--- src/rtl/davinci_dataout_fifo.sv ---
// davinci_dataout_fifo: FWFT output FIFO for the DA-VinCi data stream with EOV counting and sticky flags
module davinci_dataout_fifo #(
  parameter int DATA_WIDTH   = 16,
  parameter int ATTRIB_WIDTH = 2,
  parameter int EOV_BIT      = 0,
  parameter int DEPTH        = 64,
  parameter int CNT_WIDTH    = $clog2(DEPTH) + 1
) (
  input  logic                    clk,
  input  logic                    rstn,
  input  logic [DATA_WIDTH-1:0]   wrData,
  input  logic [ATTRIB_WIDTH-1:0] wrAttrib,
  input  logic                    wrValid,
  output logic [DATA_WIDTH-1:0]   rdData,
  output logic [ATTRIB_WIDTH-1:0] rdAttrib,
  output logic                    rdValid,
  input  logic                    rdReady,
  output logic [CNT_WIDTH-1:0]    level,
  output logic [CNT_WIDTH-1:0]    eovCount,
  output logic                    eovInterrupt,
  input  logic                    clearEOV,
  output logic                    overflow,
  input  logic                    clearOverflow
);
  localparam int AW = $clog2(DEPTH);
  localparam int EW = DATA_WIDTH + ATTRIB_WIDTH;
  logic [EW-1:0]        r_mem [DEPTH];
  logic [AW-1:0]        r_wptr, r_rptr;
  logic [CNT_WIDTH-1:0] r_level, r_eov;
  logic                 r_eoi, r_ovf;
  logic                 w_full, w_pop, w_push, w_drop, w_weov, w_reov;
  assign {rdAttrib, rdData} = r_mem[r_rptr];
  assign rdValid      = r_level != '0;
  assign w_full       = r_level == CNT_WIDTH'(DEPTH);
  assign w_pop        = rdValid & rdReady;
  // a pop at full frees the slot this same edge, so the write is still taken
  assign w_push       = wrValid & (!w_full | w_pop);
  assign w_drop       = wrValid & w_full & !w_pop;
  assign w_weov       = w_push & wrAttrib[EOV_BIT];
  assign w_reov       = w_pop & rdAttrib[EOV_BIT];
  assign level        = r_level;
  assign eovCount     = r_eov;
  assign eovInterrupt = r_eoi;
  assign overflow     = r_ovf;
  always_ff @(posedge clk)
    if (w_push) r_mem[r_wptr] <= {wrAttrib, wrData};
  always_ff @(posedge clk or negedge rstn)
    if (!rstn) begin
      r_wptr  <= '0;
      r_rptr  <= '0;
      r_level <= '0;
      r_eov   <= '0;
      r_eoi   <= 1'b0;
      r_ovf   <= 1'b0;
    end else begin
      r_wptr  <= w_push ? r_wptr + AW'(1) : r_wptr;
      r_rptr  <= w_pop ? r_rptr + AW'(1) : r_rptr;
      r_level <= r_level + CNT_WIDTH'(w_push) - CNT_WIDTH'(w_pop);
      r_eov   <= r_eov + CNT_WIDTH'(w_weov) - CNT_WIDTH'(w_reov);
      r_eoi   <= w_weov | (r_eoi & !clearEOV);
      r_ovf   <= w_drop | (r_ovf & !clearOverflow);
    end
endmodule

--- config.mk ---
export PLATFORM = asap7
export DESIGN_NAME = davinci_dataout_fifo
export DESIGN_NICKNAME = d
export VERILOG_FILES = /design/src/rtl/davinci_dataout_fifo.sv
export SDC_FILE = /design/constraint.sdc
export NUM_CORES = 1
export LEC_CHECK = 0
export BUFFER_PORTS_ARGS = -buffer_cell BUFx2_ASAP7_75t_R
export CORE_MARGIN = 2.5
export CORE_UTILIZATION = 56
export CORNER = BC
export CTS_CLUSTER_SIZE = 8
export DETAILED_ROUTE_END_ITERATION = 10
export PLACE_DENSITY_LB_ADDON = 0.15
export SYNTH_ARGS = -nofsm -noshare
export SYNTH_HDL_FRONTEND = slang
export SYNTH_SLANG_ARGS = --single-unit
--- constraint.sdc ---
# times in ps, capacitances in fF
create_clock -name clk -period 560 [get_ports clk]
set_clock_uncertainty 15 [all_clocks]
set_input_delay 112 -clock clk [delete_from_list [all_inputs] [get_ports clk]]
set_output_delay 112 -clock clk [all_outputs]
set_load 2 [all_outputs]
==> Word-level counts from Yosys, hierarchy flattened <==
Memory sizes are Yosys's and may differ from the RTL's.
Cells that the tools add are included.
{ "word_totals": {"register_bits": 28, "latchBits": 0, "ramBits": 1152, "romBits": 0, "input_bits": 24, "output_inout_bits": 35, "elab_cells": 32, "n_memories": 1} }
{ "mem_list": {"columns": ["memory", "words", "word_bits", "rd", "rd_ports_with_merged_regs", "write_ports", "line_no", "source"], "rows": [
  ["r_mem", 64, 18, 1, 0, 1, "27", "logic [EW-1:0] r_mem [DEPTH];"]
]} }
{ "op_classes": {"n_addsub": 6, "n_mul": 0, "n_div": 0, "order_cmp": 0, "n_eq_ne": 1, "shift": 0, "n_mux": 2, "bitwise_logic": 11, "n_reduce_logical": 5} }
{ "ops": {"columns": ["cell", "count"], "rows": [
  ["7-bit by 1-bit adder with 7-bit output", 2],
  ["7-bit by 1-bit subtractor with 7-bit output", 2],
  ["6-bit by 1-bit adder with 6-bit output, second input constant", 2],
  ["1-bit AND", 8],
  ["7-bit equality test, second input constant", 1],
  ["7-bit nonzero test", 1],
  ["1-bit zero test", 4],
  ["1-bit OR", 3],
  ["1-bit 2-to-1 mux", 2]
]} }

==> Logic depth before layout (Yosys ltp) <==
{ "logic_depth": {"depth_word": 7, "ltp_mapped": 15} }

==> Least setup slack after synthesis <==
Ideal clock, no wire load.
{ "synth_path": {"path_kind": "input to register", "start": "input port rdReady", "end": "register r_eov[4], in the netlist eovCount[4]", "setup_ps": 14.7, "t_arrival_ps": 345.1, "required_time_ps": 530.3, "path_slack_ps": 185.2, "stages": 11, "path_cell_list": "INVx1 -> AND4x1 -> NOR2x1 -> BUFx3 -> NAND2x1 -> XOR2x2 -> NOR2x1 -> FAx1 -> AND3x1 -> AO21x1 -> XNOR2x2"} }
{ "synth_via": {"elab_chain_len": 6} }
{ "synth_lines": {"columns": ["element", "line_no", "source"], "rows": [
  ["start: declaration", "17", "input logic rdReady,"],
  ["1-bit AND *", "35", "assign w_pop = rdValid & rdReady;"],
  ["1-bit OR", "37", "assign w_push = wrValid & (!w_full | w_pop);"],
  ["1-bit AND", "37", null],
  ["1-bit AND", "39", "assign w_weov = w_push & wrAttrib[EOV_BIT];"],
  ["7-bit by 1-bit adder with 7-bit output", "59", "r_eov <= r_eov + CNT_WIDTH'(w_weov) - CNT_WIDTH'(w_reov);"],
  ["7-bit by 1-bit subtractor with 7-bit output *", "59", null],
  ["end signal: assignment", "59", null],
  ["end: declaration", "29", "logic [CNT_WIDTH-1:0] r_level, r_eov;"]
]} }
Mark *: on every way between the ends. The rest lies on a longest branch, timed or not.
A chain may end at the register's enable or synchronous reset.

==> Worst setup path after layout <==
{ "layout_path": {"start": "register r_rptr[0]", "end": "output port rdData[12]"} }
{ "layout_via": {"elab_chain_len": 1} }
{ "layout_lines": {"columns": ["element", "line_no", "source"], "rows": [
  ["start: declaration", "28", "logic [AW-1:0] r_wptr, r_rptr;"],
  ["start signal: assignment", "57", "r_rptr <= w_pop ? r_rptr + AW'(1) : r_rptr;"],
  ["memory 64 x 18 bit", null, null],
  ["end: declaration", "14", "output logic [DATA_WIDTH-1:0] rdData,"]
]} }
No other way between the ends.

==> reports/results.ini <==
[global_route]
grt_max_degree = 110
overflow = 0
grt_pass1_vias = 46700
grt_usage_pct = 11.9
grt_pass1_wl_mm = 27.6

[detailed_routing]
route.detailed.drc = 0
drt_iter0_drc = 1163
vias = 54700
wl_per_cell_um = 2.86
drt_wl_total_mm = 18.9
drtAntennaViolNets = 0
vias_per_cell = 8.28
firstDrtPassIters = 4

[worst_setup_path]
path_class = reg2out
cp_slowest_stage_delay_ps = 57
cp.arrival_ps = 476
critical-path-slowest-cell = AND2x4
cp.required_ps = 433
reg2reg_setup_slack_ps = 85
cp-end-kind = primary output
critPathMaxFanout = 99
crit_chain = BUFx3 -> BUFx16f -> AND2x4 -> AO21x1 -> OA21x2 -> OAI21x1 -> AND3x4 -> OR3x1 -> AND3x1 -> OR2x2 -> BUFx2
path_delay_family = simple AND/OR/NAND/NOR gates
path_buf_inv = 3
cp-start-kind = flop

[layout]
regArea_um2 = 347
syn_to_final_growth_pct = 5.14
drive_gt1_share_pct = 19.8
fin_nets = 6266
instances_no_fill = 6607
mostFrequentLayoutCells = AO21x1 (1367), DFFHQNx1 (1152), NOR2x1 (1095)
final_common_cell = AO21x1
antenna_cells = 0
multi_input_area_um2 = 395
fillers = 7386

[floorplan]
dieArea_um2 = 1840
rows = 139
die_w_um = 42.9
initial_core_util_pct = 56.6
core_area_um2 = 1420
die-height_um = 42.9
io_pins = 59

[timing]
finalSetupTns_ps = -445
finalWorstSetupSlack_ps = -43.1
relSlewSlack_pct = -6.04
fin_hold_ws_ps = 16.9
min_period_over_period_pct = 108
rsz0062_at_grt = yes
finalMaxSlewViolations = 26
fmax_ghz = 1.66
tightest_slew_ps = 339
final-hold-violation-count = 0
finalSetupViolations = 14
post-route-min-period_ps = 603

[clocking]
clk_latency_ps = 93
cts-root-buf = BUFx8
cts_buffers = 165
cts.sinks = 1180
cts_tree = built
cts_max_level = 4
clk_path_buf_depth = 3
clkSlewWorstSetupHoldPaths_ps = 8

[placement]
place_inst = 6418
gp_congestion = 0.584
place.port_buffers = 58
dp_hpwl_mm = 11.2

[power_and_ir_drop]
ir_drop_uv = 8130
p_per_area_nw_per_um2 = 23600
p_total_mw = 20.0
leakagePower_nw = 532

[synthesis]
ys_async_sr_fraction_pct = 2.37
ys_ff_latch = 1180
avgSynthCellArea_um2 = 0.124
yosysUniqueCellTypes = 38
dominantRegCellSynth = DFFHQNx1
syn_inst = 6465
ys_warn_count = 1
ys_seq_area_share_pct = 43.1
syn-cell-area_um2 = 804

[min_path]
hold_class = in2async

[job]
cap_violations = 0

[outcome]
status = finished, violations left
violations = slew limit, setup timing

[cell usage after synthesis (3+ instances only)]
master	n	area share, %
OAI21x1	110	1.6
OR3x1	238	2.6
BUFx4f	3	0.044
DFFASRHQNx1	28	1.3
OA21x2	187	2.4
AND2x2	269	2.9
INVx1	385	2.1
AO21x1	1367	15
NOR2x1	1095	12
OA211x2	355	5.1
AND4x1	13	0.16
BUFx3	43	0.47
AOI21x1	7	0.10
AND3x1	182	2.0
NAND2x1	401	4.4
AOI221x1	3	0.076
BUFx6f	7	0.13
AO32x1	4	0.058
DFFHQNx1	1152	42
BUFx2	552	5.0
OR2x2	21	0.23
XNOR2x2	21	0.42
NOR2x2	3	0.054
[worst register-to-register path: stages, from the launching register on]
cell         delay, ps
DFFASRHQNx1         41
BUFx6f              23
INVx6               24
BUFx6f              65
OA211x2             48
OR3x1               20
OA211x2             28
OA211x2             28
OA21x2              20
XOR2x2              26
NOR2x1              12
FAx1                43
AND3x1              28
AO21x1              13
XNOR2x2             21
[layer usage]
| metal | part of all wire, % | routed length (µm) | track usage, % | vias up |
|---|---|---|---|---|
| M1 | - | - | - | 20800 |
| M2 | 40 | 7460 | 28.9 | 30500 |
| M3 | 47 | 8900 | 23.7 | 3104 |
| M4 | 11 | 2070 | 3.00 | 328 |
| M5 | 2.3 | 429 | 2.12 | 4 |
| M6 | 0 | 0 | 0 | 2 |
| M7 | 0.021 | 4 | 0 | - |
[where the power goes]
part	switching, mW	leakage, nW	internal [mW]
sequential	1.18	166	6.12
combinational	3.88	309	4.57
clock	1.43	57.0	2.80
total	6.49	532	13.5
[area by class of cell]
type	count	area share, %
flip-flops and latches	1180	41.0
clock buffers	183	6.63
inverters	387	2.02
multi-input cells	4290	46.8
clock inverters	3	0.0431
repair buffers	188	2.23
well taps	348	1.20
tie cells	28	0.145
[flip-flops by register name, summed over array words and instances, names as in the netlist]
register / cells
eovCount: 7
r_mem: 1152
r_wptr: 6
eovInterrupt: 1
overflow: 1
level: 7
r_rptr: 6
[worst paths after layout]
kind,startpoint,end,depth (start not counted)
setup / recovery,r_rptr[0],rdData[12],11
hold / removal,rstn,eovInterrupt,1
setup reg to reg,r_rptr[1],eovCount[6],14
hold reg to reg,eovInterrupt,eovInterrupt,1
max in group asynchronous,rstn,r_wptr[0],1
min in group clk,wrValid,overflow,2
[kinds of logic (layout without fill, tap and decap cells)]
logic type | Yosys count | after routing | synth area share [%]
adder cells (fa/ha/maj) | 2 | 2 | 0.0508
other | 1 | 28 | 0.00544
buffers and inverters | 994 | 761 | 7.78
AO/OA/AOI/OAI | 2038 | 2038 | 24.3
AND/OR/NAND/NOR | 2226 | 2226 | 24.3
XOR/XNOR | 24 | 24 | 0.482
flip-flops | 1180 | 1180 | 43.1
[through the flow]
step,utilization [%],instance area [µm²],setup slack [ps]
finish,59.5,846,-43.1
global route,59.5,846,-24.4
CTS,59.5,845,2.68
detailed placement,55.5,788,96.4
global placement,55.5,788,100
floorplan,-,805,185
[repair_timing]
item                                    4_1_cts  5_1_grt
endpoints found under the hold margin         1        0
hold buffers                                  1        0
gates resized for setup                       0       16
setup buffers                                 0        2
endpoints found under the setup margin        0       17
Power figures use the tool's default switching activity.
